`src/rtl/basic_saboteur_pkg.sv`:
```
// Shared definitions for the basic_saboteur fault-injection block:
// fault-mode encodings and the default counter width.
package basic_saboteur_pkg;

  localparam logic [1:0] MODE_SA0   = 2'b00;
  localparam logic [1:0] MODE_SA1   = 2'b01;
  localparam logic [1:0] MODE_FLIP  = 2'b10;
  localparam logic [1:0] MODE_TRANS = 2'b11;

  localparam int CNT_W_DEF = 16;

endpackage

```
`src/rtl/basic_saboteur_timer.sv`:
```
// Down-counter for the transient flip window: load has priority over clear,
// otherwise it counts down to zero and stops. nonzero reports a live window.
module basic_saboteur_timer
  import basic_saboteur_pkg::*;
#(
  parameter int CNT_W = CNT_W_DEF
) (
  input  logic             clk,
  input  logic             rst_n,
  input  logic             load,
  input  logic [CNT_W-1:0] load_val,
  input  logic             clear,
  output logic             nonzero
);

  logic [CNT_W-1:0] count_q;

  // Timer register: load, clear, or decrement while non-zero.
  always_ff @(posedge clk or negedge rst_n) begin
    if (!rst_n) begin
      count_q <= '0;
    end else if (load) begin
      count_q <= load_val;
    end else if (clear) begin
      count_q <= '0;
    end else if (count_q != '0) begin
      count_q <= count_q - 1'b1;
    end
  end

  assign nonzero = |count_q;

endmodule

```
`src/rtl/basic_saboteur.sv`:
```
// Single-bit saboteur in series with one datapath signal. Passes i_bit when
// disabled, otherwise applies stuck-at-0/1, permanent flip or a timed
// transient flip. Counts enable rises (saturating) for campaign bookkeeping.
// Optional feature macro: BASIC_SABOTEUR_TRANSIENT_EN. When undefined no timer
// is built and mode 11 behaves as a permanent flip.
module basic_saboteur
  import basic_saboteur_pkg::*;
#(
  parameter int TRANSIENT_CYCLES = 1,
  parameter int CNT_W            = CNT_W_DEF
) (
  input  logic             i_clk,
  input  logic             i_rst_n,
  input  logic             i_bit,
  input  logic             i_en,
  input  logic [1:0]       i_ctrl,
  output logic             o_fault,
  output logic             o_active,
  output logic [CNT_W-1:0] o_inj_cnt
);

  // Reject an out-of-range flip length at elaboration.
  if (TRANSIENT_CYCLES < 1 || TRANSIENT_CYCLES > (1 << CNT_W) - 1) begin : g_bad_tc
    $error("basic_saboteur: TRANSIENT_CYCLES out of range");
  end

  logic             en_q;
  logic             rise;
  logic [CNT_W-1:0] cnt_q;
  logic             window;

  assign rise = i_en & ~en_q;

  // Enable history for rise detection.
  always_ff @(posedge i_clk or negedge i_rst_n) begin
    if (!i_rst_n) begin
      en_q <= 1'b0;
    end else begin
      en_q <= i_en;
    end
  end

  // Injection event counter: one count per enable rise, stops at all-ones.
  always_ff @(posedge i_clk or negedge i_rst_n) begin
    if (!i_rst_n) begin
      cnt_q <= '0;
    end else if (rise && (cnt_q != {CNT_W{1'b1}})) begin
      cnt_q <= cnt_q + 1'b1;
    end
  end

  assign o_inj_cnt = cnt_q;

`ifdef BASIC_SABOTEUR_TRANSIENT_EN
  logic trans_sel;
  logic timer_nonzero;

  // The window is only ever open while enabled in mode 11; anything else
  // closes it immediately and clears the timer on the next edge.
  assign trans_sel = i_en && (i_ctrl == MODE_TRANS);

  basic_saboteur_timer #(
    .CNT_W(CNT_W)
  ) u_timer (
    .clk     (i_clk),
    .rst_n   (i_rst_n),
    .load    (rise && trans_sel),
    .load_val(CNT_W'(TRANSIENT_CYCLES - 1)),
    .clear   (!trans_sel),
    .nonzero (timer_nonzero)
  );

  // The rise cycle itself is the first flipped cycle; the timer covers the rest.
  assign window = trans_sel && (rise || timer_nonzero);
`else
  // Without the timer, mode 11 is a permanent flip.
  assign window = 1'b1;
`endif

  // Fault application: reset and disable both give pass-through.
  always_comb begin
    o_fault  = i_bit;
    o_active = 1'b0;
    if (i_rst_n && i_en) begin
      case (i_ctrl)
        MODE_SA0: begin
          o_fault  = 1'b0;
          o_active = 1'b1;
        end
        MODE_SA1: begin
          o_fault  = 1'b1;
          o_active = 1'b1;
        end
        MODE_FLIP: begin
          o_fault  = ~i_bit;
          o_active = 1'b1;
        end
        default: begin
          if (window) begin
            o_fault  = ~i_bit;
            o_active = 1'b1;
          end
        end
      endcase
    end
  end

endmodule

```
`config.mk`:
```
export PLATFORM = asap7
export DESIGN_NAME = basic_saboteur
export DESIGN_NICKNAME = d
export VERILOG_FILES = /design/src/rtl/basic_saboteur_pkg.sv /design/src/rtl/basic_saboteur_timer.sv /design/src/rtl/basic_saboteur.sv
export SDC_FILE = /design/constraint.sdc
export NUM_CORES = 1
export LEC_CHECK = 0
export BUFFER_PORTS_ARGS = -buffer_cell BUFx2_ASAP7_75t_R
export CAP_MARGIN = 10
export CORE_MARGIN = 1.2
export CORE_UTILIZATION = 53
export CORNER = BC
export DETAILED_ROUTE_END_ITERATION = 16
export PLACE_DENSITY = 0.79
export SYNTH_ARGS = -nofsm -noshare
export SYNTH_HDL_FRONTEND = slang
export SYNTH_HIERARCHICAL = 1
export SYNTH_MINIMUM_KEEP_SIZE = 0
export SYNTH_SLANG_ARGS = --single-unit
```
`constraint.sdc`:
```
# times in ps, capacitances in fF
create_clock -name i_clk -period 230 [get_ports i_clk]
set_clock_uncertainty 5 [all_clocks]
set_input_delay 11.5 -clock i_clk [delete_from_list [all_inputs] [get_ports i_clk]]
set_output_delay 11.5 -clock i_clk [all_outputs]
set_load 2 [all_outputs]
```
==> impl_summary.log, run 1 <==
[metrics] end point of the critical path: o_inj_cnt[14]
[metrics] share of total power in combinational logic: 46.2%
[metrics] signed area change from the synthesized netlist to the final layout: 31.1%
[metrics] CTS tree: built
[metrics] final count of pins violating max slew: 0
[metrics] final sum of negative setup slack: 0 ps
[metrics] transition at the pin with the smallest max-transition slack: 57.9 ps
[metrics] part of the power in the clock network: 12.1%
[metrics] global-route wire length before repair: 449 um
[metrics] critical-path cell list: OR4x2 > NOR2x1 > AND5x1 > XNOR2x2
[metrics] DRC violations left: 0
[metrics] total of endpoints with negative setup slack in the final report: 0
[metrics] aggregate global-route resource usage: 6.13%
[metrics] CP endpoint kind: register
[metrics] grt M4 use: 1.88%
[metrics] clock insertion delay at the later pin of the skew report: 33 ps
[metrics] Critical Path Slowest Stage Cell: DFFASRHQNx1_ASAP7_75t_R
[metrics] Netlist Area Pre-Place: 13.7 um2
[metrics] vias after detailed routing: 985
[metrics] leftover overflow at the end of global routing: 0
[metrics] number of nets in the layout: 150
[metrics] P per Cell Area: 26600 nW/um2
[metrics] CTS clk-pin slew, worst paths: 22 ps
[metrics] Row Count: 18
[metrics] number of unique standard cell types used by synthesis: 25
[metrics] number of ports placed on the die boundary: 24
[metrics] fraction of M3 tracks used by global routing: 12.6%
[metrics] standard cell area after detailed placement: 17.3 um2
[metrics] kind of start point of the critical path: register
[metrics] starting density of the core: 56.2%
[metrics] full die area: 56.0 um2
[metrics] Psw: 190 uW
[metrics] Top Usage Layer GRT: M2
[metrics] CTS Sinks: 17
[metrics] H-tree levels: 1
[metrics] count of nets left with antenna violations after detail routing: 0
[metrics] Die Wd: 7.49 um
[metrics] pin count of the biggest net entering global routing: 18
[metrics] Crit path largest cell delay: 57 ps
[metrics] worst hold path class: input port to async pin
[metrics] final critical delay including setup and external delays: 196 ps
[metrics] Final HPWL DP: 211 um
[metrics] Reg2Reg Setup Slack: 34 ps
[metrics] origin of the worst setup path: o_inj_cnt[1]
[metrics] final non-filler cell area: 18.0 um2
[metrics] maximum VDD drop: 11.8 mV
[metrics] proportion of layout cells with a drive suffix above 1: 36.4%
[metrics] Iteration-0 DRC Markers: 20
[metrics] cts bufs inserted: 3
[metrics] most used flip-flop cell after synthesis: DFFASRHQNx1_ASAP7_75t_R
[metrics] Critical Path RT: 245 ps
[metrics] worst slew margin relative to its limit: 81.9%
[metrics] number of maximum-capacitance violations: 0
[metrics] crit-path max FO: 5
[metrics] M2 routing resource usage after global routing: 13.1%
[metrics] RR Endpoint: o_inj_cnt[14]
[metrics] leakage power of the design: 0.0100 uW
[metrics] sequential element share of the synthesized area: 47.0%
[metrics] cell internal pwr: 289 uW
[metrics] post-detailed-route wirelength per cell: 1.45 um
[metrics] root buffer cell: BUFx2_ASAP7_75t_R
[metrics] synthesized instance count: 93
[metrics] f_max: 5110 MHz
[metrics] register bit total from synthesis: 17
[metrics] DR vias/cell: 5.50
[metrics] portion of total power attributed to sequential cells: 41.7%
[metrics] via count of the first global-routing pass: 1004
[metrics] placeable core region: 24.4 um2
[metrics] Pre-Repair DR Iteration Count: 3
[metrics] ratio of final minimum period to clock period: 85.1%
[metrics] Synth async-reset ratio: 100%
[metrics] antenna diode count: 0
[metrics] Port Buffers: 23
[metrics] data arrival time of the worst path: 211 ps
[metrics] switching part of the total: 39.7%
[metrics] maximum buffer depth of the clock tree: 2
[metrics] endpoints failing hold: 0
[metrics] Die Y-Extent: 7.49 um
[metrics] syn_area_per_cell: 0.147 um2
[metrics] wire length after detailed routing: 259 um
[metrics] number of cells on the worst reg-to-reg path: 4
[metrics] unrepaired setup endpoints after global routing: no
[metrics] result of the run: finished clean
[metrics] critical path type: register to register
[metrics] launch point of the worst reg-to-reg path: o_inj_cnt[1]
[metrics] RD Place Congestion: 0.480
[metrics] number of gates resized after cts: 0
[metrics] Synth warnings: 32
==> per-layer routing <==
metal	vias to the layer above	routed length (um)
M1	385	-
M2	536	96
M3	49	134
M4	15	16
M5	0	11
M6	0	0
M7	-	0
==> repair_timing <==
item                                    4_1_cts  5_1_grt
hold endpoints to repair                     19        0
hold buffers                                  5        0
endpoints found under the setup margin        0        0
setup buffers                                 0        0
==> logic make-up (layout without fill, tap and decap cells) <==
| logic type | Yosys count | after routing | share of synthesized area (%) |
|---|---|---|---|
| AOI/OAI and AO/OA | 11 | 11 | 9.79 |
| xor gates and xnor gates | 7 | 7 | 8.72 |
| buffers and inverters | 19 | 53 | 6.06 |
| DFF | 17 | 17 | 47.0 |
| other | 1 | 17 | 0.319 |
| and+or+nand+nor | 38 | 38 | 28.1 |
==> power groups by stage <==
stage	registers [uW]	logic [uW]	clock network, uW
after detailed placement	203	220	0
after CTS	199	223	57.9
after floorplan	203	152	0
after global routing	203	233	60.8
final	200	221	58.0
after global placement	201	217	0
==> Yosys cell counts (4+ instances only) <==
master / number / area share [%]
OR3x1_ASAP7_75t_R: 5 / 3.2
OR4x1_ASAP7_75t_R: 4 / 3.0
OR4x2_ASAP7_75t_R: 5 / 4.3
AOI21x1_ASAP7_75t_R: 4 / 3.4
AND2x2_ASAP7_75t_R: 5 / 3.2
NOR2x1_ASAP7_75t_R: 8 / 5.1
DFFASRHQNx1_ASAP7_75t_R: 17 / 47
XNOR2x1_ASAP7_75t_R: 5 / 6.4
INVx1_ASAP7_75t_R: 19 / 6.1
==> stage by stage <==
step | hold WS (ps) | power (uW) | utilization [%] | instances | setup slack (ps)
CTS | 3.09 | 480 | 73.6 | 179 | 35.5
global route | 3.28 | 497 | 73.6 | 179 | 30.6
floorplan | -10.4 | 355 | - | 109 | 45.9
detailed placement | 10.7 | 423 | 70.9 | 170 | 38.7
global placement | 10.7 | 418 | 70.9 | 170 | 42.1
finish | 2.02 | 479 | 73.6 | 179 | 34.3
==> registers in the layout, summed over array words and instances (netlist names) <==
register and count:
en_q 1, o_inj_cnt 16
==> layout make-up <==
class	instances	area [um2]
Tie cell	17	0.744
Timing Repair Buffer	30	2.22
Tap cell	36	1.05
Fill cell	145	6.44
Inverter	19	0.831
Clock buffer	4	0.292
Sequential cell	17	6.44
Multi-Input combinational cell	56	6.39
==> worst max-delay path: cells and delay by family, from the launching register on <==
family / cells / cell delay, ps
and+or+nand+nor: 3 / 98
DFF: 1 / 57
xor gates and xnor gates: 1 / 22
==> cell usage in the layout (no fill, tap or decap), drive strengths merged, types with 2 or more instances in the layout <==
cell type / Yosys / final
AND2: 5 / 5
AND3: 3 / 3
AO21: 3 / 3
AOI21: 4 / 4
BUF: 0 / 34
DFFASRHQN: 17 / 17
INV: 19 / 19
NAND2: 2 / 2
NOR2: 8 / 8
NOR3: 2 / 2
OR3: 5 / 5
OR4: 9 / 9
TIEHI: 1 / 17
XNOR2: 7 / 7
==> worst min path at each step <==
stage,start,end,cells past startpoint
final,i_rst_n,o_inj_cnt[2],3
after global routing,i_rst_n,o_inj_cnt[15],3
after CTS,i_rst_n,o_inj_cnt[10],3
after detailed placement,i_en,en_q,1
after global placement,i_en,en_q,1
after floorplan,i_rst_n,en_q,0
(Power assumes the default switching activity.)
==> inputs of run 2 (changes only) <==
--- a/config.mk
+++ b/config.mk
@@ -8,10 +8,9 @@
 export BUFFER_PORTS_ARGS = -buffer_cell BUFx2_ASAP7_75t_R
 export CAP_MARGIN = 10
 export CORE_MARGIN = 1.2
-export CORE_UTILIZATION = 53
+export CORE_UTILIZATION = 25
 export CORNER = BC
 export DETAILED_ROUTE_END_ITERATION = 16
-export PLACE_DENSITY = 0.79
 export SYNTH_ARGS = -nofsm -noshare
 export SYNTH_HDL_FRONTEND = slang
 export SYNTH_HIERARCHICAL = 1
==> run 2 against run 1 <==
Net effect:
- setup slack improved by 0.95 ps
- non-clock buffer count decreased by 1
- sequential cell count unchanged
- global-route usage decreased by 2.6 points
- largest power group is now sequential cells
==> impl_summary.log, run 2 (synthesis results as in run 1) <==
[metrics] result of the run: finished clean
[metrics] final sum of negative setup slack: 0 ps
[metrics] pin count of the biggest net entering global routing: 18
[metrics] Row Count: 26
[metrics] Die Wd: 9.80 um
[metrics] hold buffers post-CTS: 5
[metrics] standard cell area after detailed placement: 17.6 um2
[metrics] wire length after detailed routing: 262 um
[metrics] M2 Wirelength: 93 um
[metrics] max FFs per register: 16
[metrics] maximum buffer depth of the clock tree: 2
[metrics] Critical Path RT: 245 ps
[metrics] top library cells by usage in the layout, fill and taps aside: 33 x BUFx2_ASAP7_75t_R, 19 x INVx1_ASAP7_75t_R, 17 x DFFASRHQNx1_ASAP7_75t_R, 17 x TIEHIx1_ASAP7_75t_R, 8 x NOR2x1_ASAP7_75t_R
[metrics] Worst Hold End: en_q
[metrics] vias after detailed routing: 1012
[metrics] worst hold path depth: 4
[metrics] area taken by flip-flops and latches: 6.44 um2
[metrics] placeable core region: 51.6 um2
[metrics] critical hold path startpoint: i_en
[metrics] aggregate global-route resource usage: 3.50%
[metrics] signed area change from the synthesized netlist to the final layout: 33.7%
[metrics] number of nets in the layout: 149
[metrics] Fillers: 259
[metrics] CTS clk-pin slew, worst paths: 22 ps
[metrics] number of buffers inserted to repair setup after CTS: 0
[metrics] root buffer cell: BUFx2_ASAP7_75t_R
[metrics] Port Buffers: 23
[metrics] leftover overflow at the end of global routing: 0
[metrics] starting density of the core: 26.6%
[metrics] post-detailed-route wirelength per cell: 1.35 um
[metrics] f_max: 5130 MHz
[metrics] H-tree levels: 1
[metrics] number of cells on the worst reg-to-reg path: 4
[metrics] total of endpoints with negative setup slack in the final report: 0
[metrics] dpl cells: 184
[metrics] RD Place Congestion: 0.480
[metrics] final non-filler cell area: 18.3 um2
[metrics] DR vias/cell: 5.22
[metrics] Pre-Repair DR Iteration Count: 2
[metrics] full die area: 96.1 um2
[metrics] unrepaired setup endpoints after global routing: no
[metrics] count of nets left with antenna violations after detail routing: 0
[metrics] worst slew margin relative to its limit: 81.2%
[metrics] kind of start point of the critical path: register
[metrics] CP endpoint kind: register
[metrics] uppermost routed layer: M5
[metrics] Core Util, Final: 35.5%
[metrics] number of gates resized after cts: 0
[metrics] critical path type: register to register
[metrics] ratio of final minimum period to clock period: 84.7%
[metrics] number of standard cells in the layout, taps in and fillers out: 194
[metrics] DRC violations left: 0
[metrics] Final HPWL DP: 209 um
[metrics] maximum VDD drop: 3.94 mV
[metrics] antenna diode count: 0
[metrics] M4 routed wirelength: 15 um
[metrics] endpoints failing hold: 0
[metrics] crit-path max FO: 6
[metrics] Reg2Reg Setup Slack: 35 ps
[metrics] leakage power of the design: 0.00991 uW
[metrics] final critical delay including setup and external delays: 195 ps
[metrics] global-route wire length before repair: 434 um
[metrics] most frequent standard cell in the layout excluding fill and tap cells: BUFx2_ASAP7_75t_R
[metrics] number of maximum-capacitance violations: 0
[metrics] CTS Sinks: 17
[metrics] CTS tree: built
[metrics] via count of the first global-routing pass: 1007
[metrics] proportion of layout cells with a drive suffix above 1: 35.9%
[metrics] number of ports placed on the die boundary: 24
[metrics] final count of pins violating max slew: 0
[metrics] RR Endpoint: o_inj_cnt[5]
[metrics] launch point of the worst reg-to-reg path: o_inj_cnt[9]
[metrics] worst hold path class: input port to register
[metrics] M3 layer wire length in the routed design: 137 um
[metrics] Die Y-Extent: 9.80 um
[metrics] data arrival time of the worst path: 210 ps
[metrics] area used by multi-input combinational logic: 6.39 um2
[metrics] clock insertion delay at the later pin of the skew report: 32 ps
[metrics] P per Cell Area: 25600 nW/um2
[metrics] cts bufs inserted: 3
[metrics] transition at the pin with the smallest max-transition slack: 60.2 ps
[metrics] Iteration-0 DRC Markers: 18
==> run 2: changes by cell type in the layout (fill, tap and decap cells not counted), sizes merged <==
cell	change
BUF	-1
==> run 2: worst max-delay path, cell delays in order (launching register included) <==
cell and delay [ps]:
DFFASRHQNx1_ASAP7_75t_R 60, OR4x1_ASAP7_75t_R 42, OR3x1_ASAP7_75t_R 36, NAND3x1_ASAP7_75t_R 22, AND2x2_ASAP7_75t_R 17
==> run 2: area by class of cell <==
| class | instances | area share, % |
|---|---|---|
| repair buffers | 29 | 11.5 |
| well taps | 52 | 8.27 |
| clock buffers | 4 | 1.59 |
| tie cells | 17 | 4.06 |
| inverters | 19 | 4.53 |
| flip-flops and latches | 17 | 35.2 |
| multi-input cells | 56 | 34.8 |
==> run 2: power breakdown <==
group | internal, uW | switching (uW)
clock | 23.3 | 34.2
sequential | 155 | 50.8
combinational | 105 | 101
==> run 2: routing by layer <==
| layer | up-vias | GRT usage, % |
|---|---|---|
| M1 | 383 | - |
| M2 | 557 | 6.65 |
| M3 | 51 | 7.47 |
| M4 | 21 | 0.624 |
| M5 | 0 | 2.20 |
| M6 | 0 | 0 |
| M7 | - | 0 |
==> run 2: stage by stage <==
stage	power, uW	hold slack (ps)	setup WS [ps]
5_1_grt	491	10.2	31.1
4_1_cts	475	1.06	35.8
6_report	470	11.2	35.2
3_3_place_gp	414	10.8	41.5
2_1_floorplan	355	-10.4	45.9
3_5_place_dp	415	11.0	39.3
==> run 2: how the worst max path moves through the flow <==
stage	start	end	slack [ps]	cells after the start
final	o_inj_cnt[9]	o_inj_cnt[5]	35	4
after global routing	o_inj_cnt[9]	o_inj_cnt[5]	31	4
after CTS	o_inj_cnt[9]	o_inj_cnt[5]	36	4
after detailed placement	o_inj_cnt[9]	o_inj_cnt[5]	39	4
after global placement	o_inj_cnt[1]	o_inj_cnt[14]	42	4
after floorplan	o_inj_cnt[1]	o_inj_cnt[14]	46	4
==> inputs of run 3 (changes only) <==
--- a/config.mk
+++ b/config.mk
@@ -5,6 +5,7 @@
 export SDC_FILE = /design/constraint.sdc
 export NUM_CORES = 1
 export LEC_CHECK = 0
+export ABC_AREA = 1
 export BUFFER_PORTS_ARGS = -buffer_cell BUFx2_ASAP7_75t_R
 export CAP_MARGIN = 10
 export CORE_MARGIN = 1.2
==> constraint.sdc (replaced) <==
# times in ps, capacitances in fF
create_clock -name i_clk -period 160 [get_ports i_clk]
set_clock_uncertainty 5 [all_clocks]
set_input_delay 8 -clock i_clk [delete_from_list [all_inputs] [get_ports i_clk]]
set_output_delay 8 -clock i_clk [all_outputs]
set_load 2 [all_outputs]
==> run 3 against run 2 <==
Net effect:
- the flow now finishes with violations (negative setup slack)
- synthesized cell count rose by 41%
- maximum frequency rose by 12%
- global-route usage rose by 0.35 points
- final area grew 43%
- worst hold slack lost 7.7 ps
- first-iteration DRC count shrank 22%
- via count is 32% higher
- sequential power is 3% higher
- non-clock buffer count up 43
- die area rose by 21%
- largest cell class is now multi-input gates
- highest routed layer unchanged
==> impl_summary.log, run 3 <==
[metrics] result of the run: complete, but fails checks
[metrics] violated checks: negative setup slack
[metrics] P per Cell Area: 27200 nW/um2
[metrics] proportion of layout cells with a drive suffix above 1: 45.2%
[metrics] least setup slack across all paths after layout: -13.2 ps
[metrics] final critical delay including setup and external delays: 173 ps
[metrics] H-tree levels: 1
[metrics] Critical Path Slowest Stage Cell: DFFASRHQNx1_ASAP7_75t_R
[metrics] worst hold path class: input port to async pin
[metrics] maximum VDD drop: 5.88 mV
[metrics] cts bufs inserted: 3
[metrics] full die area: 117 um2
[metrics] kind of start point of the critical path: register
[metrics] unrepaired setup endpoints after global routing: yes
[metrics] critical-path cell list: NOR2x1 > NAND2x1 > NOR2x1 > AOI21x1 > BUFx6f > NOR2x1 > AOI21x1
[metrics] CTS Sinks: 17
[metrics] Pre-Repair DR Iteration Count: 3
[metrics] antenna diode count: 0
[metrics] Port Buffers: 23
[metrics] sequential element share of the synthesized area: 36.5%
[metrics] number of nets in the layout: 228
[metrics] most frequent standard cell in the layout excluding fill and tap cells: BUFx3_ASAP7_75t_R
[metrics] largest cells by area after synthesis: DFFASRHQNx1_ASAP7_75t_R 36%, NAND2x1_ASAP7_75t_R 13%, XOR2x2_ASAP7_75t_R 11%
[metrics] Crit path largest cell delay: 47 ps
[metrics] Row Count: 30
[metrics] overall power: 713 uW
[metrics] Iteration-0 DRC Markers: 14
[metrics] crit-path max FO: 8
[metrics] dpl cells: 264
[metrics] count of nets left with antenna violations after detail routing: 0
[metrics] final count of pins violating max slew: 0
[metrics] placeable core region: 67.4 um2
[metrics] synthesized instance count: 131
[metrics] pin count of the biggest net entering global routing: 18
[metrics] Critical Path RT: 175 ps
[metrics] final sum of negative setup slack: -137 ps
[metrics] number of standard cells in the layout, taps in and fillers out: 281
[metrics] max FFs per register: 16
[metrics] DR vias/cell: 4.74
[metrics] number of maximum-capacitance violations: 0
[metrics] Core Util, Final: 38.9%
[metrics] top library cells by usage in the layout, fill and taps aside: 40 x BUFx3_ASAP7_75t_R, 32 x BUFx2_ASAP7_75t_R, 26 x NAND2x1_ASAP7_75t_R
[metrics] number of unique standard cell types used by synthesis: 19
[metrics] CTS tree: built
[metrics] CTS clk-pin slew, worst paths: 23 ps
[metrics] Synth warnings: 32
[metrics] worst slew margin relative to its limit: 87.8%
[metrics] Netlist Area Pre-Place: 17.7 um2
[metrics] ratio of final minimum period to clock period: 108%
[metrics] global-route wire length before repair: 570 um
[metrics] Die Y-Extent: 10.8 um
[metrics] CP endpoint kind: register
[metrics] signed area change from the synthesized netlist to the final layout: 48.5%
[metrics] clock insertion delay at the later pin of the skew report: 33 ps
[metrics] critical path type: register to register
[metrics] Synth async-reset ratio: 100%
[metrics] maximum buffer depth of the clock tree: 2
[metrics] number of ports placed on the die boundary: 24
[metrics] most frequently used cell type in the post-synthesis netlist: NAND2x1_ASAP7_75t_R
[metrics] RD Place Congestion: 0.517
[metrics] leakage power of the design: 0.0159 uW
[metrics] register bit total from synthesis: 17
[metrics] syn_area_per_cell: 0.135 um2
[metrics] proportion of netlist area held by the largest area contributor: 36.5%
[metrics] most frequent cells after synthesis: 26 x NAND2x1_ASAP7_75t_R, 19 x INVx1_ASAP7_75t_R, 17 x DFFASRHQNx1_ASAP7_75t_R
[metrics] root buffer cell: BUFx2_ASAP7_75t_R
[metrics] Die Wd: 10.8 um
[metrics] post-detailed-route wirelength per cell: 1.19 um
[metrics] aggregate global-route resource usage: 3.84%
[metrics] starting density of the core: 26.2%
[metrics] cell type with the largest total area after synthesis: DFFASRHQNx1_ASAP7_75t_R
[metrics] endpoints failing hold: 0
[metrics] via count of the first global-routing pass: 1323
[metrics] DRC violations left: 0
[metrics] total of endpoints with negative setup slack in the final report: 16
[metrics] most used flip-flop cell after synthesis: DFFASRHQNx1_ASAP7_75t_R
[metrics] Final HPWL DP: 283 um
[metrics] vias after detailed routing: 1333
[metrics] wire length after detailed routing: 334 um
[metrics] worst setup timing slack at the placement stage: -11.6 ps
[metrics] f_max: 5770 MHz
[metrics] transition at the pin with the smallest max-transition slack: 39.2 ps
[metrics] most frequent cell on the critical path: NOR2x1_ASAP7_75t_R
[metrics] data arrival time of the worst path: 188 ps
[metrics] leftover overflow at the end of global routing: 0
run 3: timing repair:
item / in CTS / in global routing
resized for setup: 0 / 3
endpoints found under the hold margin: 18 / 0
setup buffers: 4 / 4
hold buffers: 5 / 0
endpoints found under the setup margin: 15 / 17
pin swaps: 7 / 10
run 3: worst max-delay path: cells and delay by family, from the launching register on:
family | cells | cell delay [ps]
AOI/OAI and AO/OA | 2 | 31
DFF | 1 | 47
and+or+nand+nor | 4 | 55
buffers and inverters | 1 | 20
run 3: cell type report:
cell class	instances	area [um2]
clock buffer	4	0.292
fill	351	41.1
sequential	17	6.44
timing repair buffer	72	6.09
multi-input combinational	89	9.87
inverter	22	1.02
tie	17	0.744
tap	60	1.75
run 3: routing by layer:
layer,vias up,global-route usage [%],routed length (um)
M7,-,0,0
M6,0,0,0
M5,0,1.47,15
M4,16,1.20,25
M3,53,7.70,155
M2,704,8.29,138
M1,560,-,-
run 3: where the power goes:
group / switching (uW) / leakage, uW / internal (uW) / total [uW]
sequential: 31.5 / 0.00191 / 180 / 212
clock: 51.2 / 0.000174 / 33.5 / 84.7
combinational: 201 / 0.0138 / 215 / 417
run 3: logic make-up after synthesis:
family                    synth area share [%]
xor gates and xnor gates                  10.9
AOI/OAI and AO/OA                         11.5
other                                    0.248
DFF                                       36.5
buffers and inverters                     7.35
and+or+nand+nor                           33.5
run 3: per-stage QoR:
stage	area [um2]	hold slack [ps]
2_1_floorplan	18.4	-13.9
3_3_place_gp	24.8	7.07
3_5_place_dp	24.8	7.00
4_1_cts	25.8	4.01
5_1_grt	26.2	5.34
6_report	26.2	3.51
run 3: final timing paths:
check | start | endpoint | slack [ps] | depth (start not counted)
setup / recovery | o_inj_cnt[12] | o_inj_cnt[8] | -13 | 7
hold / removal | i_rst_n | o_inj_cnt[14] | 4 | 4
setup reg to reg | o_inj_cnt[12] | o_inj_cnt[8] | -13 | 7
hold reg to reg | o_inj_cnt[15] | o_inj_cnt[15] | 44 | 2
max in group asynchronous | i_rst_n | o_inj_cnt[6] | 132 | 4
min in group i_clk | i_en | en_q | 6 | 4
